===== config.mk =====
export PLATFORM = ihp-sg13g2
export DESIGN_NAME = note_sequencer
export DESIGN_NICKNAME = d
export VERILOG_FILES = /design/src/rtl/sequencer_pkg.sv /design/src/rtl/note_fifo.sv /design/src/rtl/note_sequencer.sv
export SDC_FILE = /design/constraint.sdc
export NUM_CORES = 1
export LEC_CHECK = 0
export BUFFER_PORTS_ARGS = -buffer_cell sg13g2_buf_2
export CORE_MARGIN = 35
export CORE_UTILIZATION = 44
export CTS_CLUSTER_SIZE = 8
export DETAILED_ROUTE_END_ITERATION = 10
export PLACE_DENSITY = 0.69
export SLEW_MARGIN = 0
export SYNTH_ARGS = -nofsm -noshare
export SYNTH_HDL_FRONTEND = slang
export SYNTH_HIERARCHICAL = 1
export SYNTH_SLANG_ARGS = --single-unit

===== constraint.sdc =====
create_clock -name clk -period 4.6 [get_ports clk]
set_input_delay 0.92 -clock clk [delete_from_list [all_inputs] [get_ports clk]]
set_output_delay 0.92 -clock clk [all_outputs]
set_load 0.02 [all_outputs]

===== src/rtl/sequencer_pkg.sv =====
// Shared definitions for the note sequencer: length width, wr_data field
// positions, the one-hot state encoding and the queued note record.
package sequencer_pkg;

  localparam int LEN_W    = 32;
  localparam int DATA_W   = 2 * LEN_W;

  // wr_data = {hold_len, gap_len}
  localparam int HOLD_MSB = 2 * LEN_W - 1;
  localparam int HOLD_LSB = LEN_W;
  localparam int GAP_MSB  = LEN_W - 1;
  localparam int GAP_LSB  = 0;

  typedef logic [LEN_W-1:0] len_t;

  typedef enum logic [5:0] {
    IDLE      = 6'b000001,
    TRIGGER   = 6'b000010,
    HOLD      = 6'b000100,
    OFF       = 6'b001000,
    WAIT_DONE = 6'b010000,
    GAP       = 6'b100000
  } state_t;

  typedef struct packed {
    len_t hold_len;
    len_t gap_len;
  } note_t;

  function automatic note_t unpack_note(input logic [DATA_W-1:0] raw);
    note_t n;
    n.hold_len = raw[HOLD_MSB:HOLD_LSB];
    n.gap_len  = raw[GAP_MSB:GAP_LSB];
    return n;
  endfunction

endpackage


===== src/rtl/note_fifo.sv =====
// First-word-fall-through queue of note events. head always shows the oldest
// entry while empty is low; a push into a full queue is taken only when a
// pop happens in the same cycle.
module note_fifo
  import sequencer_pkg::*;
#(
  parameter int DEPTH = 4
) (
  input  logic              clk,
  input  logic              rst,
  input  logic              push,
  input  logic [DATA_W-1:0] push_data,
  input  logic              pop,
  output logic [DATA_W-1:0] head,
  output logic              full,
  output logic              empty
);

  localparam int AW = (DEPTH > 1) ? $clog2(DEPTH) : 1;

  logic [DATA_W-1:0] mem [DEPTH];
  logic [AW-1:0]     wr_ptr;
  logic [AW-1:0]     rd_ptr;
  logic [AW:0]       count;
  logic              do_push;
  logic              do_pop;

  assign empty   = (count == '0);
  assign full    = (count == (AW+1)'(DEPTH));
  assign do_pop  = pop && !empty;
  assign do_push = push && (!full || do_pop);
  assign head    = mem[rd_ptr];

  // Pointer and occupancy bookkeeping; reset flushes the queue.
  // NOTE: state registers use non-blocking (<=) so every flop samples the pre-edge values.
  always_ff @(posedge clk or posedge rst) begin
    if (rst) begin
      wr_ptr <= '0;
      rd_ptr <= '0;
      count  <= '0;
    end else begin
      if (do_push) wr_ptr <= wr_ptr + 1'b1;
      if (do_pop)  rd_ptr <= rd_ptr + 1'b1;
      case ({do_push, do_pop})
        2'b10:   count <= count + 1'b1;
        2'b01:   count <= count - 1'b1;
        default: count <= count;
      endcase
    end
  end

  // Storage write port.
  // NOTE: the array is deliberately not reset; emptiness is tracked by count, so stale words are never observed.
  always_ff @(posedge clk) begin
    if (do_push) mem[wr_ptr] <= push_data;
  end

endmodule


===== src/rtl/note_sequencer.sv =====
// Plays queued note events into an envelope generator: trigger, hold for
// hold_len cycles, release, wait for release-complete (bounded by TIMEOUT),
// then rest for gap_len cycles before the next note.
module note_sequencer
  import sequencer_pkg::*;
#(
  parameter int DEPTH   = 4,
  parameter int TIMEOUT = 1024
) (
  input  logic              clk,
  input  logic              rst,
  input  logic              run,
  input  logic              stop,
  input  logic              wr_en,
  input  logic [DATA_W-1:0] wr_data,
  input  logic              env_busy,
  input  logic              env_done,
  output logic              note_on,
  output logic              note_off,
  output logic              full,
  output logic              empty,
  output logic              seq_busy,
  output logic [7:0]        notes_played,
  output logic              overflow,
  output logic              timeout
);

  state_t            state;
  state_t            state_next;
  len_t              cnt;
  len_t              cnt_next;
  len_t              cnt_inc;
  note_t             cur;
  logic [DATA_W-1:0] head;
  logic              pop;
  logic              armed;
  logic              start;
  logic              set_timeout;
  logic              note_done;

  note_fifo #(.DEPTH(DEPTH)) u_fifo (
    .clk       (clk),
    .rst       (rst),
    .push      (wr_en),
    .push_data (wr_data),
    .pop       (pop),
    .head      (head),
    .full      (full),
    .empty     (empty)
  );

  assign cnt_inc  = cnt + 1'b1;
  assign start    = run && armed && !stop && !empty && !env_busy;
  assign seq_busy = (state != IDLE);

  // Next-state, phase counter and pop decisions.
  // NOTE: every output of this block gets a default first, so no path can infer a latch.
  always_comb begin
    state_next  = state;
    cnt_next    = cnt;
    pop         = 1'b0;
    set_timeout = 1'b0;
    note_done   = 1'b0;
    case (state)
      IDLE: begin
        if (start) begin
          pop        = 1'b1;
          state_next = TRIGGER;
        end
      end
      TRIGGER: begin
        // cnt counts cycles since note_on rose.
        cnt_next = len_t'(1);
        if (stop || cur.hold_len <= len_t'(1)) state_next = OFF;
        else                                   state_next = HOLD;
      end
      HOLD: begin
        if (stop || cnt_inc >= cur.hold_len) state_next = OFF;
        else                                 cnt_next   = cnt_inc;
      end
      OFF: begin
        // cnt counts cycles since note_off rose.
        cnt_next = len_t'(1);
        if (env_done) begin
          cnt_next   = '0;
          state_next = GAP;
        end else if (TIMEOUT <= 1) begin
          cnt_next    = '0;
          set_timeout = 1'b1;
          state_next  = GAP;
        end else begin
          state_next = WAIT_DONE;
        end
      end
      WAIT_DONE: begin
        if (env_done) begin
          cnt_next   = '0;
          state_next = GAP;
        end else if (cnt_inc >= len_t'(TIMEOUT)) begin
          cnt_next    = '0;
          set_timeout = 1'b1;
          state_next  = GAP;
        end else begin
          cnt_next = cnt_inc;
        end
      end
      GAP: begin
        // A gap_len of 0 still rests for one cycle.
        if (cnt_inc >= cur.gap_len) begin
          note_done  = 1'b1;
          state_next = IDLE;
        end else begin
          cnt_next = cnt_inc;
        end
      end
      default: state_next = IDLE;
    endcase
  end

  // State, counters, registered strobes and sticky status flags.
  always_ff @(posedge clk or posedge rst) begin
    if (rst) begin
      state        <= IDLE;
      cnt          <= '0;
      cur          <= '0;
      armed        <= 1'b1;
      note_on      <= 1'b0;
      note_off     <= 1'b0;
      notes_played <= '0;
      overflow     <= 1'b0;
      timeout      <= 1'b0;
    end else begin
      state    <= state_next;
      cnt      <= cnt_next;
      note_on  <= (state_next == TRIGGER);
      note_off <= (state_next == OFF);
      if (pop) cur <= unpack_note(head);
      // A stop disarms; run must be seen low before another note may start.
      if (stop)      armed <= 1'b0;
      else if (!run) armed <= 1'b1;
      if (note_done)                 notes_played <= notes_played + 1'b1;
      if (set_timeout)               timeout      <= 1'b1;
      if (wr_en && full && !pop)     overflow     <= 1'b1;
    end
  end

endmodule


===== ihp-sg13g2_excerpts/config.mk =====
# Some lines of ihp-sg13g2/config.mk
# A value set with ?= is a default, which the design's own settings replace.
export DONT_USE_CELLS += \
sg13g2_lgcp_1 \
sg13g2_sighold \
sg13g2_slgcp_1 \
sg13g2_dfrbp_2
export MIN_ROUTING_LAYER    ?= Metal2
export MAX_ROUTING_LAYER    ?= Metal5

===== ihp-sg13g2_excerpts/tech.lef =====
# Some lines of ihp-sg13g2/lef/sg13g2_tech.lef
LAYER Metal1
  TYPE ROUTING ;
  DIRECTION HORIZONTAL ;
  PITCH 0.42 ;
  WIDTH 0.16 ;
END Metal1
LAYER Metal2
  TYPE ROUTING ;
  DIRECTION VERTICAL ;
  PITCH 0.48 ;
  WIDTH 0.20 ;
END Metal2
LAYER Metal3
  TYPE ROUTING ;
  DIRECTION HORIZONTAL ;
  PITCH 0.42 ;
  WIDTH 0.20 ;
END Metal3
LAYER Metal4
  TYPE ROUTING ;
  DIRECTION VERTICAL ;
  PITCH 0.48 ;
  WIDTH 0.20 ;
END Metal4
LAYER Metal5
  TYPE ROUTING ;
  DIRECTION HORIZONTAL ;
  PITCH 0.42 ;
  WIDTH 0.20 ;
END Metal5
# Some lines of ihp-sg13g2/lef/sg13g2_stdcell.lef
SITE CoreSite
  CLASS CORE ;
  SIZE 0.48 BY 3.78 ;
END CoreSite

===== ihp-sg13g2_excerpts/setRC.tcl =====
# Some lines of ihp-sg13g2/setRC.tcl
# Resistance in kohm and capacitance in pF, per um of wire. Final timing uses extracted values instead.
set_layer_rc -layer Metal2 -resistance 2.53519E-03 -capacitance 1.69121E-04
set_layer_rc -layer Metal3 -resistance 1.54329E-03 -capacitance 1.82832E-04
set_layer_rc -layer Metal4 -resistance 6.31424E-04 -capacitance 1.66454E-04
set_layer_rc -layer Metal5 -resistance 6.84051E-04 -capacitance 8.57431E-05
set_wire_rc -signal -resistance 2.07259E-03 -capacitance 1.73072E-04
set_wire_rc -clock -resistance 2.48603E-03 -capacitance 1.44812E-04

===== ihp-sg13g2_excerpts/cells.lib =====
/* Excerpt of the cell library that the flow read, with its values unchanged. It holds, for a
   selection of cell families, the type with the most total area after synthesis of run 1. It also
   covers part of the worst setup path after layout of run 1. Delay tables are given for some arcs
   of that path, cut to the rows and columns near its slews and loads. Where several tables fit an
   arc's edges, the slowest sets its delay; tables that set no delay on this path are left out. The
   other tables are samples, cut to their first index points. Other cells, attributes and tables are
   omitted. */
/* ihp-sg13g2/lib/sg13g2_stdcell_typ_1p20V_25C.lib */
library (sg13g2_stdcell_typ_1p20V_25C) {
  delay_model : table_lookup;
  capacitive_load_unit (1,pf);
  leakage_power_unit : "1pW";
  time_unit : "1ns";
  voltage_unit : "1V";
  input_threshold_pct_fall : 50;
  input_threshold_pct_rise : 50;
  nom_temperature : 25;
  nom_voltage : 1.2;
  output_threshold_pct_fall : 50;
  output_threshold_pct_rise : 50;
  slew_lower_threshold_pct_fall : 20;
  slew_lower_threshold_pct_rise : 20;
  slew_upper_threshold_pct_fall : 80;
  slew_upper_threshold_pct_rise : 80;
  operating_conditions (sg13g2_stdcell_typ_1p20V_25C) {
    process : 1;
    temperature : 25;
    voltage : 1.2;
  }
  power_lut_template (POWER_7x7ds1) {
    variable_1 : input_transition_time;
    variable_2 : total_output_net_capacitance;
  }
  lu_table_template (TIMING_DELAY_7x7ds1) {
    variable_1 : input_net_transition;
    variable_2 : total_output_net_capacitance;
  }
  power_lut_template (passive_POWER_7x1ds1) {
    variable_1 : input_transition_time;
  }
  cell (sg13g2_a21oi_1) {
    area : 9.072;
    pin (Y) {
      direction : "output";
      function : "!((A1*A2)+B1)";
      max_capacitance : 0.3;
      timing () {
        related_pin : "A1";
        timing_sense : negative_unate;
        timing_type : combinational;
        cell_fall (TIMING_DELAY_7x7ds1) {
          index_1 ("0.0186, 0.0966, 0.174");
          index_2 ("0.001, 0.0234");
          values ( \
            "0.0394872, 0.134277", \
            "0.0686326, 0.176287", \
            "0.0868663, 0.213236" \
          );
        }
      }
    }
    pin (A1) {
      direction : "input";
      capacitance : 0.00301392;
      rise_capacitance : 0.00298592;
      fall_capacitance : 0.00304192;
    }
    pin (A2) {
      direction : "input";
      capacitance : 0.00304949;
      rise_capacitance : 0.00309582;
      fall_capacitance : 0.00300316;
    }
    pin (B1) {
      direction : "input";
      capacitance : 0.00287829;
      rise_capacitance : 0.0029488;
      fall_capacitance : 0.00280779;
    }
  }
  cell (sg13g2_buf_1) {
    area : 7.2576;
    pin (X) {
      direction : "output";
      function : "A";
      max_capacitance : 0.3;
      timing () {
        related_pin : "A";
        timing_sense : positive_unate;
        timing_type : combinational;
        cell_rise (TIMING_DELAY_7x7ds1) {
          index_1 ("0.0966, 0.174, 0.3294");
          index_2 ("0.0234, 0.039, 0.0648");
          values ( \
            "0.149228, 0.192875, 0.26469", \
            "0.170779, 0.214343, 0.286279", \
            "0.202704, 0.246186, 0.317797" \
          );
        }
      }
    }
    pin (A) {
      direction : "input";
      capacitance : 0.00226339;
      rise_capacitance : 0.00229273;
      fall_capacitance : 0.00223405;
    }
  }
  cell (sg13g2_buf_8) {
    area : 23.5872;
    cell_leakage_power : 692.69;
    pin (X) {
      direction : "output";
      function : "A";
      max_capacitance : 2.4;
    }
    pin (A) {
      direction : "input";
      capacitance : 0.00856578;
      rise_capacitance : 0.00870885;
      fall_capacitance : 0.00842272;
    }
  }
  cell (sg13g2_dfrbpq_1) {
    area : 48.9888;
    cell_leakage_power : 510.516;
    pin (Q) {
      direction : "output";
      function : "IQ";
      max_capacitance : 0.3;
      timing () {
        related_pin : "CLK";
        timing_sense : non_unate;
        timing_type : rising_edge;
        cell_rise (TIMING_DELAY_7x7ds1) {
          index_1 ("0.0186, 0.0966");
          index_2 ("0.001, 0.0234, 0.039");
          values ( \
            "0.156312, 0.221556, 0.264872", \
            "0.193883, 0.259702, 0.303134" \
          );
        }
      }
    }
    pin (CLK) {
      direction : "input";
      capacitance : 0.00276968;
      rise_capacitance : 0.00296935;
      fall_capacitance : 0.00253673;
      internal_power () {
        rise_power (passive_POWER_7x1ds1) {
          index_1 ("0.0186, 0.0966");
          values ( \
            "0.0110468, 0.0106605" \
          );
        }
      }
    }
    pin (D) {
      direction : "input";
      capacitance : 0.00141962;
      rise_capacitance : 0.00140953;
      fall_capacitance : 0.00142972;
    }
    pin (RESET_B) {
      direction : "input";
      capacitance : 0.00508666;
      rise_capacitance : 0.00509659;
      fall_capacitance : 0.00507838;
    }
    ff (IQ,IQN) {
      clear : "RESET_B'";
      clocked_on : "CLK";
      next_state : "D";
    }
  }
  cell (sg13g2_mux2_1) {
    area : 18.144;
    cell_leakage_power : 246.339;
    pin (X) {
      direction : "output";
      function : "(!S*A0)+(S*A1)";
      max_capacitance : 0.3;
      internal_power () {
        related_pin : "S";
        rise_power (POWER_7x7ds1) {
          index_1 ("0.0186, 0.0966");
          index_2 ("0.001, 0.0234");
          values ( \
            "0.00907677, 0.00945737", \
            "0.00898543, 0.00934673" \
          );
        }
      }
    }
    pin (A0) {
      direction : "input";
      capacitance : 0.00278055;
      rise_capacitance : 0.00282301;
      fall_capacitance : 0.00273808;
    }
    pin (A1) {
      direction : "input";
      capacitance : 0.00288461;
      rise_capacitance : 0.0029269;
      fall_capacitance : 0.00284232;
    }
    pin (S) {
      direction : "input";
      capacitance : 0.00505031;
      rise_capacitance : 0.00509659;
      fall_capacitance : 0.00500403;
    }
  }
  cell (sg13g2_nand2_1) {
    area : 7.2576;
    pin (Y) {
      direction : "output";
      function : "!(A*B)";
      max_capacitance : 0.3;
      timing () {
        related_pin : "B";
        timing_sense : negative_unate;
        timing_type : combinational;
        cell_fall (TIMING_DELAY_7x7ds1) {
          index_1 ("0.0186, 0.0966");
          index_2 ("0.001, 0.0234");
          values ( \
            "0.0350609, 0.128175", \
            "0.0596944, 0.16506" \
          );
        }
      }
    }
    pin (A) {
      direction : "input";
      capacitance : 0.00288593;
      rise_capacitance : 0.00292764;
      fall_capacitance : 0.00284422;
    }
    pin (B) {
      direction : "input";
      capacitance : 0.00297812;
      rise_capacitance : 0.00309603;
      fall_capacitance : 0.0028602;
    }
  }
  cell (sg13g2_nor3_2) {
    area : 16.3296;
    pin (Y) {
      direction : "output";
      function : "!(A+B+C)";
      max_capacitance : 0.6;
      timing () {
        related_pin : "A";
        timing_sense : negative_unate;
        timing_type : combinational;
        cell_rise (TIMING_DELAY_7x7ds1) {
          index_1 ("0.3294, 0.6408, 1.263");
          index_2 ("0.001, 0.0468");
          values ( \
            "0.128533, 0.362803", \
            "0.149125, 0.428172", \
            "0.168562, 0.527175" \
          );
        }
      }
    }
    pin (A) {
      direction : "input";
      capacitance : 0.00575969;
      rise_capacitance : 0.00569391;
      fall_capacitance : 0.00582547;
    }
    pin (B) {
      direction : "input";
      capacitance : 0.0057518;
      rise_capacitance : 0.00575015;
      fall_capacitance : 0.00575344;
    }
    pin (C) {
      direction : "input";
      capacitance : 0.00557185;
      rise_capacitance : 0.00574315;
      fall_capacitance : 0.00540054;
    }
  }
  cell (sg13g2_o21ai_1) {
    area : 9.072;
    cell_leakage_power : 126.64;
    pin (Y) {
      direction : "output";
      function : "!((A1+A2)*B1)";
      max_capacitance : 0.3;
      timing () {
        related_pin : "B1";
        timing_sense : negative_unate;
        timing_type : combinational;
        when : "(!A1 * A2)";
        cell_fall (TIMING_DELAY_7x7ds1) {
          index_1 ("0.0186, 0.0966");
          index_2 ("0.001, 0.0234, 0.039");
          values ( \
            "0.0305325, 0.125421, 0.189685", \
            "0.0513187, 0.164905, 0.230136" \
          );
        }
      }
    }
    pin (A1) {
      direction : "input";
      capacitance : 0.00337155;
      rise_capacitance : 0.00346418;
      fall_capacitance : 0.00327892;
    }
    pin (A2) {
      direction : "input";
      capacitance : 0.0033406;
      rise_capacitance : 0.00352754;
      fall_capacitance : 0.00315366;
    }
    pin (B1) {
      direction : "input";
      capacitance : 0.00320963;
      rise_capacitance : 0.00329962;
      fall_capacitance : 0.00311964;
    }
  }
  cell (sg13g2_xnor2_1) {
    area : 14.5152;
    pin (Y) {
      direction : "output";
      function : "!(A^B)";
      max_capacitance : 0.3;
      timing () {
        related_pin : "B";
        timing_sense : positive_unate;
        timing_type : combinational;
        when : "A";
        cell_fall (TIMING_DELAY_7x7ds1) {
          index_1 ("0.174, 0.3294, 0.6408");
          index_2 ("0.001, 0.0234");
          values ( \
            "0.124748, 0.219568", \
            "0.154555, 0.252014", \
            "0.19492, 0.296388" \
          );
        }
      }
    }
    pin (A) {
      direction : "input";
      capacitance : 0.00562179;
      rise_capacitance : 0.00565498;
      fall_capacitance : 0.0055886;
    }
    pin (B) {
      direction : "input";
      capacitance : 0.00508831;
      rise_capacitance : 0.00510961;
      fall_capacitance : 0.00506701;
    }
  }
}

Yosys cells after proc, flatten, opt, wreduce, memory -nomap -nowiden
Memory sizes are Yosys's and may differ from the RTL's. A register that Yosys moved wholly into a read port is not among the register bits.
Index checks and enable logic that the tools add are counted.
{"block": "totals", "ff_bits": 58, "latch_bits": 0, "ramBits": 256, "rom_bits": 0, "inputBits": 71, "out_inout_bits": 15, "elab_cells": 83, "memories": 1}
{"block": "op_classes", "n_addsub": 6, "n_mul": 0, "div_mod_pow": 0, "n_lt_le_gt_ge": 4, "eq_ne": 15, "n_shift": 0, "n_mux": 26, "n_bitwise": 0, "n_reduce_logical": 20}
{"name": "u_fifo.mem", "words": 4, "word_bits": 64, "read_ports": 1, "rd_clocked_by_memory_dff": 1, "write_ports": 1, "line": "note_fifo.sv:21", "text": "logic [DATA_W-1:0] mem [DEPTH];"}
{"op": "$pmux 32 s5", "n": 1}
{"op": "$mux 32", "n": 4}
{"op": "$ge 32x32->1", "n": 2}
{"op": "$mux 6", "n": 6}
{"op": "$pmux 6 s6", "n": 1}
{"op": "$add 32x1->32 const B", "n": 1}
{"op": "$ge 32x11->1 const B", "n": 1}
{"op": "$le 32x1->1 const B", "n": 1}
{"op": "$eq 6x2->1 const B", "n": 2}
{"op": "$eq 6x4->1 const B", "n": 2}
{"op": "$mux 1", "n": 12}
{"op": "$add 8x1->8 const B", "n": 1}
{"op": "$logic_and 1x1->1", "n": 8}
{"op": "$eq 6x1->1 const B", "n": 1}
{"op": "$eq 6x3->1 const B", "n": 1}
{"op": "$eq 6x5->1 const B", "n": 1}
{"op": "$eq 6x6->1 const B", "n": 1}
{"op": "$ne 6x1->1 const B", "n": 1}
{"op": "$pmux 3 s2", "n": 1}
{"op": "$logic_not 1->1", "n": 5}
{"op": "$reduce_bool 5->1", "n": 1}
{"op": "$add 2x1->2 const B", "n": 2}
{"op": "$mux 4", "n": 1}
{"op": "$ne 2x2->1 const B", "n": 2}
{"op": "other kinds (10)", "n": 12}

Longest topological paths before layout
Gate-level depths: netlist of run 1.
{"block": "logic_depth", "depth_word": 11, "ltp_mapped": 18, "depth_no_buf": 12}

Hierarchy
The synthesis of run 1 kept the hierarchy.
{"module": "note_fifo", "instances": 1, "cells_each": 671, "area_each_um2": 21466.2}
{"module": "note_sequencer", "instances": 1, "cells_each": 1125, "area_each_um2": 15896.5}

Worst setup path before layout of run 1
Ideal clock, no wire load.
{"block": "synth_path", "path_kind": "input to register", "start": "input port run", "end": "memory u_fifo/mem[0][0] (netlist bit)", "setup_time_ps": 118, "arrival_time_ps": 2407, "setup_slack_ps": 2076, "stages": 12, "n_path_buf": 5, "cell_sequence": "inv_1 nor4_1 nand4_1 buf_1 inv_1 buf_1 buf_8 nor3_2 or4_2 buf_16 buf_16 mux2_1"}
{"block": "synth_via", "elab_chain_cells": 11}
{"item": "start, declared", "line": "note_sequencer.sv:12", "text": "input logic run,"}
{"item": "$logic_and 1x1->1 (4 in a row)", "line": "note_sequencer.sv:53", "text": "assign start = run && armed && !stop && !empty && !env_busy;"}
{"item": "$mux 1", "line": "note_sequencer.sv:66", "text": "if (start) begin"}
{"item": "$mux 1", "line": "note_sequencer.sv:64", "text": "case (state)"}
{"item": "net pop", "line": "note_sequencer.sv:35", "text": "logic pop;"}
{"item": "$logic_and 1x1->1", "line": "note_fifo.sv:30", "text": "assign do_pop = pop && !empty;"}
{"item": "$logic_or 1x1->1", "line": "note_fifo.sv:31", "text": "assign do_push = push && (!full || do_pop);"}
{"item": "$logic_and 1x1->1", "line": "note_fifo.sv:31"}
{"item": "$mux 1", "line": "note_fifo.sv:55", "text": "if (do_push) mem[wr_ptr] <= push_data;"}
{"item": "$mux 1 (not written as such)", "line": "note_fifo.sv:55"}
{"item": "end, declared", "line": "note_fifo.sv:21"}
The timed path passes the listed nets, and every way through them passes these cells.

Final worst setup path of run 1
{"block": "layout_path", "start": "register cnt[9]", "end": "register cnt[8]"}
{"block": "layout_via", "elab_chain_cells": 5, "elab_cells_between_ends": 11}
{"item": "start, declared", "line": "note_sequencer.sv:30", "text": "len_t cnt;"}
{"item": "start signal, assigned", "line": "note_sequencer.sv:134", "text": "cnt <= cnt_next;"}
{"item": "$add 32x1->32 (*)", "line": "note_sequencer.sv:52", "text": "assign cnt_inc = cnt + 1'b1;"}
{"item": "$ge 32x11->1 or $ge 32x32->1 (tied branches)", "line": "note_sequencer.sv:99, note_sequencer.sv:78"}
{"item": "$mux 32 or $logic_or 1x1->1 (tied branches)", "line": "note_sequencer.sv:99, note_sequencer.sv:78"}
{"item": "$mux 32 or $ne 2x2->1 (tied branches)"}
{"item": "$pmux 32 s5 or $reduce_and 3->1 (tied branches)"}
Mark *: on every way between the ends. The rest lies on a longest branch, timed or not.
A chain may end at the register's enable or synchronous reset.

Cells and area after synthesis of run 1, for the excerpt's cell types
{"lib_cell": "dfrbpq_1", "n": 376, "area_um2": 18419.8}
{"lib_cell": "mux2_1", "n": 304, "area_um2": 5515.8}
{"lib_cell": "buf_8", "n": 38, "area_um2": 896.3}
{"lib_cell": "o21ai_1", "n": 89, "area_um2": 807.4}
{"lib_cell": "nand2_1", "n": 89, "area_um2": 645.9}
{"lib_cell": "a21oi_1", "n": 65, "area_um2": 589.7}
{"lib_cell": "xnor2_1", "n": 39, "area_um2": 566.1}
{"lib_cell": "buf_1", "n": 70, "area_um2": 508.0}
{"lib_cell": "nor3_2", "n": 8, "area_um2": 130.6}
{"lib_cell": "types not in the excerpt (30)", "n": 718, "area_um2": 9283.0}
{"lib_cell": "all cells", "n": 1796, "area_um2": 37362.7}

Worst setup path after layout of run 1, arc by arc
With extracted wires. A load is pins plus wire; the timer also models wire resistance, so a delay can differ from the table's value at that load.
{"block": "layout_path_start", "path_kind": "register to register", "launch_clock_arrival_ns": 0.2732}
{"lib_cell": "dfrbpq_1", "pins": "CLK -> Q", "edges": "rise -> rise", "input_wire_delay_ns": 0.0000, "input_transition_ns": 0.0245, "output_load_pF": 0.0165, "arc_delay_ns": 0.2042, "t_out_ns": 0.4774}
{"lib_cell": "nand4_1", "pins": "D -> Y", "edges": "rise -> fall", "input_wire_delay_ns": 0.0001, "input_transition_ns": 0.0749, "output_load_pF": 0.0425, "arc_delay_ns": 0.4316, "t_out_ns": 0.9092}
{"lib_cell": "nor3_2", "pins": "A -> Y", "edges": "fall -> rise", "input_wire_delay_ns": 0.0005, "input_transition_ns": 0.4795, "output_load_pF": 0.0351, "arc_delay_ns": 0.3284, "t_out_ns": 1.2380}
{"lib_cell": "buf_1", "pins": "A -> X", "edges": "rise -> rise", "input_wire_delay_ns": 0.0013, "input_transition_ns": 0.2831, "output_load_pF": 0.0319, "arc_delay_ns": 0.2166, "t_out_ns": 1.4559}
{"lib_cell": "buf_1", "pins": "A -> X", "edges": "rise -> rise", "input_wire_delay_ns": 0.0006, "input_transition_ns": 0.1368, "output_load_pF": 0.0325, "arc_delay_ns": 0.1855, "t_out_ns": 1.6419}
{"lib_cell": "buf_1", "pins": "A -> X", "edges": "rise -> rise", "input_wire_delay_ns": 0.0009, "input_transition_ns": 0.1387, "output_load_pF": 0.0294, "arc_delay_ns": 0.1774, "t_out_ns": 1.8202}
{"lib_cell": "nand4_1", "pins": "C -> Y", "edges": "rise -> fall", "input_wire_delay_ns": 0.0001, "input_transition_ns": 0.1258, "output_load_pF": 0.0347, "arc_delay_ns": 0.3857, "t_out_ns": 2.2060}
{"lib_cell": "xnor2_1", "pins": "B -> Y", "edges": "fall -> fall", "input_wire_delay_ns": 0.0004, "input_transition_ns": 0.4331, "output_load_pF": 0.0036, "arc_delay_ns": 0.1795, "t_out_ns": 2.3859}
{"lib_cell": "a22oi_1", "pins": "B1 -> Y", "edges": "fall -> rise", "input_wire_delay_ns": 0.0000, "input_transition_ns": 0.0773, "output_load_pF": 0.0042, "arc_delay_ns": 0.0993, "t_out_ns": 2.4853}
{"lib_cell": "nand2_1", "pins": "B -> Y", "edges": "rise -> fall", "input_wire_delay_ns": 0.0000, "input_transition_ns": 0.0813, "output_load_pF": 0.0090, "arc_delay_ns": 0.0918, "t_out_ns": 2.5771}
{"lib_cell": "a22oi_1", "pins": "A2 -> Y", "edges": "fall -> rise", "input_wire_delay_ns": 0.0002, "input_transition_ns": 0.0699, "output_load_pF": 0.0045, "arc_delay_ns": 0.1017, "t_out_ns": 2.6790}
{"lib_cell": "o21ai_1", "pins": "B1 -> Y", "edges": "rise -> fall", "input_wire_delay_ns": 0.0000, "input_transition_ns": 0.0818, "output_load_pF": 0.0058, "arc_delay_ns": 0.0708, "t_out_ns": 2.7498}
{"lib_cell": "a21o_1", "pins": "B1 -> X", "edges": "fall -> fall", "input_wire_delay_ns": 0.0001, "input_transition_ns": 0.0997, "output_load_pF": 0.0118, "arc_delay_ns": 0.1548, "t_out_ns": 2.9047}
{"lib_cell": "nand3b_1", "pins": "B -> Y", "edges": "fall -> rise", "input_wire_delay_ns": 0.0002, "input_transition_ns": 0.0529, "output_load_pF": 0.0430, "arc_delay_ns": 0.1664, "t_out_ns": 3.0713}
{"lib_cell": "buf_1", "pins": "A -> X", "edges": "rise -> rise", "input_wire_delay_ns": 0.0019, "input_transition_ns": 0.1937, "output_load_pF": 0.0339, "arc_delay_ns": 0.2038, "t_out_ns": 3.2771}
{"lib_cell": "buf_1", "pins": "A -> X", "edges": "rise -> rise", "input_wire_delay_ns": 0.0001, "input_transition_ns": 0.1442, "output_load_pF": 0.0304, "arc_delay_ns": 0.1819, "t_out_ns": 3.4591}
{"lib_cell": "buf_1", "pins": "A -> X", "edges": "rise -> rise", "input_wire_delay_ns": 0.0006, "input_transition_ns": 0.1303, "output_load_pF": 0.0307, "arc_delay_ns": 0.1787, "t_out_ns": 3.6383}
{"lib_cell": "a21oi_1", "pins": "A1 -> Y", "edges": "rise -> fall", "input_wire_delay_ns": 0.0003, "input_transition_ns": 0.1311, "output_load_pF": 0.0040, "arc_delay_ns": 0.0921, "t_out_ns": 3.7307}
{"lib_cell": "a21o_1", "pins": "B1 -> X", "edges": "fall -> fall", "input_wire_delay_ns": 0.0000, "input_transition_ns": 0.0616, "output_load_pF": 0.0035, "arc_delay_ns": 0.1153, "t_out_ns": 3.8460}
{"block": "layout_path_end", "arrival_time_ns": 3.8460, "required_ns": 4.7585, "setup_slack_ns": 0.9125}

==> reports/results.txt, run 1 <==
Number of max-fanout violations in the final report -> 0
Number of tap cells added at floorplan -> 0
Row cnt -> 76
Cell type of the slowest stage on the worst timing path -> nand4_1
Arr. time, crit path -> 3.85 ns
Global-route wire length before repair -> 110000 um
Pwr per Cell Area -> 312 nW/um^2
Total power -> 13000 uW
Leading cell types by count after synthesis -> 376 x dfrbpq_1, 304 x mux2_1, 89 x nand2_1, 89 x o21ai_1, 83 x nor2_1
Placed inst area -> 38900 sq um
FF+latch count, synth -> 376
Register area -> 18400 sq um
Post-Synthesis Mean Instance Area -> 20.8 sq um
Maximum clock insertion buffer count -> 3
Depth of the worst hold-timing path -> 1
DR vias -> 14500
Cells along the critical path -> nand4_1 -> nor3_2 -> buf_1 -> buf_1 -> buf_1 -> nand4_1 -> xnor2_1 -> a22oi_1 -> nand2_1 -> a22oi_1 -> o21ai_1 -> a21o_1 -> nand3b_1 -> buf_1 -> buf_1 -> buf_1 -> a21oi_1 -> a21o_1
Path class of the lowest-slack min-delay path -> reg2reg
Final Hold Vio Count -> 0
Clock root buffer -> buf_16
Setup repair after global routing missed its margin -> false
Gr ovfl total -> 0
Utilization after layout -> 49.6%
Layout-stage area growth over the synthesis result -> 11.1%
Count of different cell masters after synthesis -> 39
Total GRT Usage -> 7.01%
R2R setup slack -> 0.91 ns
Setup skew after layout -> 0.00855 ns
Largest net degree at the start of global routing -> 9
CP startpoint kind -> flop
Count of final max-slew check failures -> 0
Smallest hold slack -> 0.278 ns
Routed wire length per instance -> 32.7 um
Headroom to the max-slew limit -> 79.4%
Initial detailed-routing violation count -> 905
Most numerous cell on the critical path -> buf_1
Number of nets in the final layout -> 2274
Worst-path fanout max -> 8
RR Startpoint -> cnt[9]$_DFFE_PP0P_
Ant diodes -> 0
Number of ports placed on the die boundary -> 86
Cells resized by post-CTS repair -> 0
Worst hold path startpoint -> timeout$_DFFE_PP0P_
Final cycle utilization of the critical path -> 80.2%
Residual antenna-violating net count after detailed routing -> 0
Clock latency reported for the late side of the worst-skew pair -> 0.28 ns
Setup fix buffers added after clock tree synthesis -> 0
Delay of the slowest critical-path stage -> 0.43 ns
# H-tree levels -> 3
Wire length on Metal2 -> 36800 um
Number of buffers created by CTS -> 56
Final critical path time including I/O delays and setup -> 3.69 ns
Cells after synthesis -> 1796
Slew @ Worst Pin -> 0.516 ns
Maximum achievable frequency -> 271 MHz
Port Buffer Count -> 85
Wirelength, routed -> 72000 um
Core outline area -> 83700 sq um
WS Path Type -> reg2reg
Routed via count divided by cell count -> 6.59
Die outline area -> 131000 sq um
Yosys warns -> 4
Critical R2R Capture -> cnt[8]$_DFFE_PP0P_
Final sum of negative setup slack -> 0 ns
Routability Congestion -> 0.533
Area occupied by multi-input gates -> 16300 sq um
Largest cells by area after synthesis -> dfrbpq_1 49%, mux2_1 15%, mux4_1 6.5%
Number of antenna violations at the first check in global routing -> 0
Outcome -> finished, final reports clean
Worst-path clk slew -> 0.02 ns
Path depth of the worst reg2reg path -> 18
Number of hold buffers added after cts -> 0
Maxcap violations -> 0
Syn Std Cell Area -> 37400 sq um
Metal4 wire len -> 2690 um
Worst hold path endpoint -> timeout$_DFFE_PP0P_
Number of global-route vias before repair -> 15300
Dominant cell type by area after synthesis -> dfrbpq_1
Vertical die dimension -> 361 um
TritonCTS sink count -> 376
Clock tree from TritonCTS -> done
Leakage power -> 2.91 uW
Detailed placement HPWL -> 56800 um
Final non-filler cell area -> 41500 sq um
Number of iterations in the first detailed-routing pass -> 5
Worst path required time -> 4.76 ns
Effective utilization at floorplan -> 44.6%
Nature of the critical path endpoint -> flop
Share of final-layout standard cells stronger than drive strength 1 -> 7.67%
Max rail drop VDD -> 6.39 mV
Number of inserted filler cells in the final layout -> 4593
Most instantiated flip-flop cell in the synthesis netlist -> dfrbpq_1
Post-route DRC violation count -> 0
Setup violators final -> 0
Horizontal extent of the die -> 361 um
Most numerous cell in the Yosys netlist -> dfrbpq_1
Sequential-to-total area share from yosys stat -> 49.3%
Metal3 Wirelength -> 32400 um
Share of the synthesized area in the top cell type -> 49.3%
## worst max-delay path, delay by kind of cell (launching register included)
family	cells	cell delay, ns
AND/OR/NAND/NOR	5	1.41
buffers and inverters	6	1.15
AO/OA/AOI/OAI	6	0.63
flip-flops	1	0.20
XOR/XNOR	1	0.18
## report_power, final
| group | internal [uW] | switching (uW) |
|---|---|---|
| clock | 1800 | 947 |
| sequential | 6390 | 657 |
| combinational | 1860 | 1300 |
## flip-flops by register name (all words and copies together), names as in the netlist
register	cells
u_fifo/mem	256
timeout	1
armed	1
overflow	1
notes_played	8
state	6
cnt	32
u_fifo/count	3
cur	64
u_fifo/wr_ptr	2
u_fifo/rd_ptr	2
## worst max path at each step
| stage | endpoint | cells after the start | slack (ns) | start |
|---|---|---|---|---|
| floorplan | armed$_DFFE_PP1P_ | 1 | 1.53 | rst |
| global placement | u_fifo/mem[2][32]$_DFFE_PP_ | 10 | 0.91 | run |
| detailed placement | u_fifo/mem[2][25]$_DFFE_PP_ | 10 | 0.94 | run |
| CTS | notes_played[7]$_DFFE_PP0P_ | 17 | 1.01 | cnt[9]$_DFFE_PP0P_ |
| global route | notes_played[7]$_DFFE_PP0P_ | 17 | 0.63 | cnt[9]$_DFFE_PP0P_ |
| finish | cnt[8]$_DFFE_PP0P_ | 18 | 0.91 | cnt[9]$_DFFE_PP0P_ |
## cell families after synthesis
kind of cell    after synthesis  share of synthesized area [%]
xor+xnor                     51                           1.98
buf+inv                     219                           6.92
simple gates                539                           13.7
mux                         372                           21.5
flops                       376                           49.3
compound gates              238                           6.53
other cells                   1                         0.0194
## stage by stage
stage	setup WS (ns)	std cells
finish	0.913	2202
global route	0.627	2202
CTS	1.01	2202
detailed placement	0.943	2145
global placement	0.906	2145
floorplan	1.53	2051
## cell usage in the layout (no fill, tap or decap), types with 51 or more instances in the layout
cell	count
nand2_1	89
nand3_1	59
nor2_1	83
a21oi_1	65
buf_1	157
tiehi	256
inv_1	68
mux2_1	304
buf_2	88
mux4_1	64
o21ai_1	89
nand4_1	51
buf_16	57
dfrbpq_1	376
## layer usage
metal / GRT usage, % / part of all wire, % / vias up
Metal1: - / - / 7411
Metal2: 16.7 / 51 / 6708
Metal3: 11.5 / 45 / 386
Metal4: 0.248 / 3.7 / 2
Metal5: 0 / 0.024 / -
## final cells by class
class / instances / area share (%)
timing repair buffer: 245 / 4.67
sequential: 376 / 44.4
tie: 256 / 4.47
clock buffer: 57 / 6.23
inverter: 68 / 0.891
multi-input combinational: 1200 / 39.4
Note: power is estimated with default switching activity, not from simulation.
==> run 2: changes to the inputs <==
PLACE_DENSITY = 0.71   (was 0.69)
clock period = 3.3 ns   (was 4.6 ns; I/O delays follow)
==> reports/results.txt, run 2 (synthesis gave the netlist of run 1 again) <==
Die outline area -> 131000 sq um
Headroom to the max-slew limit -> 81.1%
Most common library cell in the layout ignoring fill and taps -> dfrbpq_1
Maximum achievable frequency -> 322 MHz
Delay of the slowest critical-path stage -> 0.32 ns
WS Path Type -> reg2reg
Routability Congestion -> 0.517
Layout-stage area growth over the synthesis result -> 11.8%
Worst-path fanout max -> 8
Number of antenna violations at the first check in global routing -> 0
Cell type of the slowest stage on the worst timing path -> nor4_2
Number of hold buffers added after cts -> 0
Most numerous cell on the critical path -> buf_1
Switching power -> 4100 uW
Number of tap cells added at floorplan -> 0
Leakage power -> 2.90 uW
Largest net degree at the start of global routing -> 9
Effective utilization at floorplan -> 44.6%
Minimum setup slack after placement -> 0.220 ns
Final cycle utilization of the critical path -> 94.0%
Final non-filler cell area -> 41800 sq um
DR vias -> 14900
Design internal power -> 14000 uW
Initial detailed-routing violation count -> 1011
Share of final-layout standard cells stronger than drive strength 1 -> 8.44%
Number of global-route vias before repair -> 15400
Setup violators final -> 0
Register area -> 18400 sq um
Outcome -> finished, final reports clean
Number of buffers created by CTS -> 56
Port Buffer Count -> 85
Proportion of power drawn by combinational gates -> 24.6%
Final setup slack of the worst path -> 0.199 ns
Total GRT Usage -> 7.08%
Path class of the lowest-slack min-delay path -> reg2reg
Final critical path time including I/O delays and setup -> 3.10 ns
Gr ovfl total -> 0
Row cnt -> 76
Area occupied by multi-input gates -> 16400 sq um
Max rail drop VDD -> 9.48 mV
Residual antenna-violating net count after detailed routing -> 0
Wire length on Metal2 -> 37100 um
TritonCTS sink count -> 376
Worst hold path startpoint -> notes_played[7]$_DFFE_PP0P_
Clock tree from TritonCTS -> done
Number of inserted filler cells in the final layout -> 4528
Ant diodes -> 0
Routed wire length per instance -> 32.8 um
Number of ports placed on the die boundary -> 86
Number of max-fanout violations in the final report -> 0
Critical Path Start -> cnt[2]$_DFFE_PP0P_
Commonest cells after routing, fill and taps aside -> 376 x dfrbpq_1, 304 x mux2_1, 256 x tiehi
Clock latency reported for the late side of the worst-skew pair -> 0.29 ns
Number of nets in the final layout -> 2300
Worst path required time -> 3.46 ns
Register with the highest flop count -> u_fifo/mem
Maxcap violations -> 0
RR Startpoint -> cnt[2]$_DFFE_PP0P_
Sequential cell fraction of total power -> 54.3%
Flip-flop count of the largest register after layout -> 256
Nature of the critical path endpoint -> flop
Clock root buffer -> buf_16
Placed inst area -> 39200 sq um
Count of final max-slew check failures -> 0
Final sum of negative setup slack -> 0 ns
Metal4 wire len -> 2760 um
Pwr per Cell Area -> 434 nW/um^2
Horizontal extent of the die -> 361 um
Cells along the critical path -> nand4_1 -> buf_1 -> buf_1 -> nor4_2 -> nand4_1 -> xnor2_1 -> a22oi_1 -> nand3_1 -> o21ai_1 -> o21ai_1 -> nor3_2 -> buf_2 -> buf_1 -> buf_1 -> nand4_1 -> a22oi_1
Maximum clock insertion buffer count -> 3
CP startpoint kind -> flop
Routed via count divided by cell count -> 6.67
Wirelength, routed -> 73000 um
Worst-path clk slew -> 0.03 ns
Arr. time, crit path -> 3.26 ns
Detailed placement HPWL -> 57300 um
Metal3 Wirelength -> 33100 um
Vertical die dimension -> 361 um
Part of the power in the clock network -> 21.2%
Global-route wire length before repair -> 111000 um
Biggest registers after layout -> u_fifo/mem: 256 flops, cur: 64 flops, cnt: 32 flops
Number of iterations in the first detailed-routing pass -> 5
Post-route DRC violation count -> 0
Core outline area -> 83700 sq um
Final Hold Vio Count -> 0
Total power -> 18100 uW
# H-tree levels -> 3
Setup skew after layout -> 0.0115 ns
Fraction of power spent switching nets -> 22.6%
Slew @ Worst Pin -> 0.474 ns
Setup repair after global routing missed its margin -> false
[run 2: layer usage]
metal   vias up  track usage (%)  share of wire (%)
Metal1     7487                -                  -
Metal2     6884             17.0                 51
Metal3      479             11.7                 45
Metal4        8            0.137                3.8
Metal5        -                0              0.045
[run 2: area by class of cell]
class                      count  share of cell area [%]
clock buffer                  57                    6.19
inverter                      68                   0.886
multi-input combinational   1200                    39.2
sequential                   376                    44.1
tie                          256                    4.45
timing repair buffer         271                    5.25
[run 2: repair_timing]
item	4_1_cts	5_1_grt
endpoints found under the setup margin	0	3
setup buffers	0	2
endpoints found under the hold margin	0	0
resized for setup	0	1
[run 2: final timing paths]
path	end	slack, ns	cells past startpoint
min in group asynchronous	u_fifo/wr_ptr[0]$_DFFE_PP0P_	0.77	2
worst max register to register	cnt[16]$_DFFE_PP0P_	0.20	16
max in group asynchronous	cur[24]$_DFFE_PP0P_	1.77	5
worst max-delay path	cnt[16]$_DFFE_PP0P_	0.20	16
worst min register to register	notes_played[7]$_DFFE_PP0P_	0.28	1
worst min-delay path	notes_played[7]$_DFFE_PP0P_	0.28	1
[run 2: metrics by stage]
stage,util (%),cells,hold WS [ns]
global placement,46.8,2169,0.274
detailed placement,46.8,2169,0.273
floorplan,-,2051,0.285
finish,49.9,2228,0.276
CTS,49.9,2226,0.282
global route,49.9,2228,0.288
[run 2: power groups by stage]
stage / clock network (uW) / registers (uW) / logic [uW]
2_1_floorplan: 0 / 9430 / 3860
3_3_place_gp: 0 / 9810 / 4340
3_5_place_dp: 0 / 9890 / 4410
4_1_cts: 3870 / 9850 / 4460
5_1_grt: 4020 / 10000 / 4800
6_report: 3840 / 9840 / 4450
[run 2: worst max-delay path: cells and delay by family, from the launching register on]
| family | cells | cell delay [ns] |
|---|---|---|
| and+or+nand+nor | 6 | 1.26 |
| xor gates and xnor gates | 1 | 0.16 |
| AOI/OAI and AO/OA | 4 | 0.49 |
| DFF | 1 | 0.24 |
| buffers and inverters | 5 | 0.84 |
==> run 3: changes to the inputs <==
CORE_UTILIZATION = 56   (was 44)
PLACE_DENSITY = 0.86   (was 0.71)
==> reports/results.txt, run 3 (synthesis gave the netlist of run 1 again) <==
Share of final-layout standard cells stronger than drive strength 1 -> 8.19%
CP startpoint kind -> flop
Final Hold Vio Count -> 0
Row cnt -> 67
Delay of the slowest critical-path stage -> 0.37 ns
Number of nets in the final layout -> 2307
Largest net degree at the start of global routing -> 9
Uppermost layer routed -> Metal5
Number of inserted filler cells in the final layout -> 2968
Ant diodes -> 0
Number of iterations in the first detailed-routing pass -> 5
Most common library cell in the layout ignoring fill and taps -> dfrbpq_1
Cell type of the slowest stage on the worst timing path -> nand3_1
Maxcap violations -> 0
Number of buffers created by CTS -> 56
Number of ports placed on the die boundary -> 86
Final sum of negative setup slack -> 0 ns
Number of antenna violations at the first check in global routing -> 0
Critical Path Start -> cnt[0]$_DFFE_PP0P_
DR vias -> 15300
Global-route wire length before repair -> 112000 um
Maximum achievable frequency -> 323 MHz
Register with the highest flop count -> u_fifo/mem
Worst path required time -> 3.50 ns
RR Startpoint -> cnt[0]$_DFFE_PP0P_
Worst-path clk slew -> 0.03 ns
Most numerous cell on the critical path -> buf_1
Slew @ Worst Pin -> 0.516 ns
Die outline area -> 108000 sq um
Gr ovfl total -> 0
WS Path Type -> reg2reg
Maximum clock insertion buffer count -> 3
Number of max-fanout violations in the final report -> 0
Clock root buffer -> buf_8
Setup violators final -> 0
Pwr per Cell Area -> 431 nW/um^2
Path depth of the worst reg2reg path -> 15
Total GRT Usage -> 8.68%
TritonCTS sink count -> 376
Routed via count divided by cell count -> 6.85
Residual antenna-violating net count after detailed routing -> 0
Flip-flop count of the largest register after layout -> 256
Layout-stage area growth over the synthesis result -> 11.4%
Metal3 Wirelength -> 32200 um
Horizontal extent of the die -> 328 um
Detailed placement HPWL -> 57500 um
Arr. time, crit path -> 3.29 ns
Core outline area -> 65400 sq um
Leakage power -> 1.79 uW
Wirelength, routed -> 73800 um
Final cycle utilization of the critical path -> 93.8%
Clock tree from TritonCTS -> done
Effective utilization at floorplan -> 57.1%
Commonest cells after routing, fill and taps aside -> 376 x dfrbpq_1, 304 x mux2_1, 256 x tiehi
Metal4 wire len -> 4220 um
Final critical path time including I/O delays and setup -> 3.10 ns
Number of tap cells added at floorplan -> 0
Max rail drop VDD -> 6.23 mV
Critical R2R Capture -> cnt[20]$_DFFE_PP0P_
Outcome -> finished, final reports clean
Biggest registers after layout -> u_fifo/mem: 256 flops, cur: 64 flops, cnt: 32 flops
Crit path to -> cnt[20]$_DFFE_PP0P_
Nature of the critical path endpoint -> flop
Post-route DRC violation count -> 0
Port Buffer Count -> 85
Path class of the lowest-slack min-delay path -> reg2reg
Final non-filler cell area -> 41600 sq um
Number of global-route vias before repair -> 15400
R2R setup slack -> 0.20 ns
# H-tree levels -> 3
Placed inst area -> 39200 sq um
Setup repair after global routing missed its margin -> false
Headroom to the max-slew limit -> 79.4%
Worst-path fanout max -> 8
Vertical die dimension -> 328 um
Initial detailed-routing violation count -> 1104
Count of final max-slew check failures -> 0
Wire length on Metal2 -> 37100 um
Setup skew after layout -> 0.0157 ns
Cells along the critical path -> buf_1 -> and4_1 -> nand3_1 -> buf_1 -> xnor2_1 -> nand2_1 -> and3_1 -> nor2_1 -> nor3_1 -> a221oi_1 -> nor3_2 -> buf_2 -> buf_1 -> nand3_1 -> a22oi_1
Routed wire length per instance -> 33.0 um
Clock latency reported for the late side of the worst-skew pair -> 0.33 ns
Routability Congestion -> 0.575
==> run 3: power breakdown <==
part	internal (uW)	total [uW]	switching, uW
Sequential	8900	9860	960
Clock	2300	3600	1300
Combinational	2610	4470	1860
==> run 3: worst min path at each step <==
stage                                             from                            to  slack (ns)  cells after the start
final                              timeout$_DFFE_PP0P_           timeout$_DFFE_PP0P_        0.28                      1
after global routing               timeout$_DFFE_PP0P_           timeout$_DFFE_PP0P_        0.30                      1
after CTS                          timeout$_DFFE_PP0P_           timeout$_DFFE_PP0P_        0.29                      1
after detailed placement           timeout$_DFFE_PP0P_           timeout$_DFFE_PP0P_        0.28                      1
after global placement     notes_played[7]$_DFFE_PP0P_   notes_played[7]$_DFFE_PP0P_        0.27                      1
after floorplan           u_fifo/wr_ptr[0]$_DFFE_PP0P_  u_fifo/wr_ptr[0]$_DFFE_PP0P_        0.28                      1
==> run 3: critical path, delay by kind of cell, from the launching register on <==
| kind | cells | cell delay [ns] |
|---|---|---|
| AO/OA/AOI/OAI | 2 | 0.28 |
| flip-flops | 1 | 0.18 |
| XOR/XNOR | 1 | 0.18 |
| buffers and inverters | 4 | 0.78 |
| AND/OR/NAND/NOR | 8 | 1.55 |
==> run 3: area by class of cell <==
type	instances	area (sq um)	share of cell area, %
sequential	376	18400	44.2
multi-input combinational	1200	16400	39.3
clock buffer	57	2390	5.74
timing repair buffer	278	2240	5.38
tie	256	1860	4.46
inverter	68	370	0.889
==> run 3: metal layers <==
layer,up-vias,GRT usage (%)
Metal5,-,0.0158
Metal4,35,0.665
Metal3,659,13.8
Metal2,7133,21.0
Metal1,7476,-
==> run 3: timing repair <==
action,4_1_cts,5_1_grt
setup buffers,0,6
hold buffers,0,0
setup endpoints to repair,0,32
resized for setup,0,1
==> run 3: metrics by stage <==
stage | util, % | power [uW] | worst slack [ns] | hold WS, ns | instances
after CTS | 63.5 | 17900 | 0.173 | 0.286 | 2229
after global placement | 59.9 | 14100 | 0.301 | 0.270 | 2172
after floorplan | - | 13300 | 0.493 | 0.285 | 2051
final | 63.7 | 17900 | 0.204 | 0.280 | 2235
after global routing | 63.7 | 18500 | 0.0152 | 0.296 | 2235
after detailed placement | 59.9 | 14300 | 0.197 | 0.277 | 2172
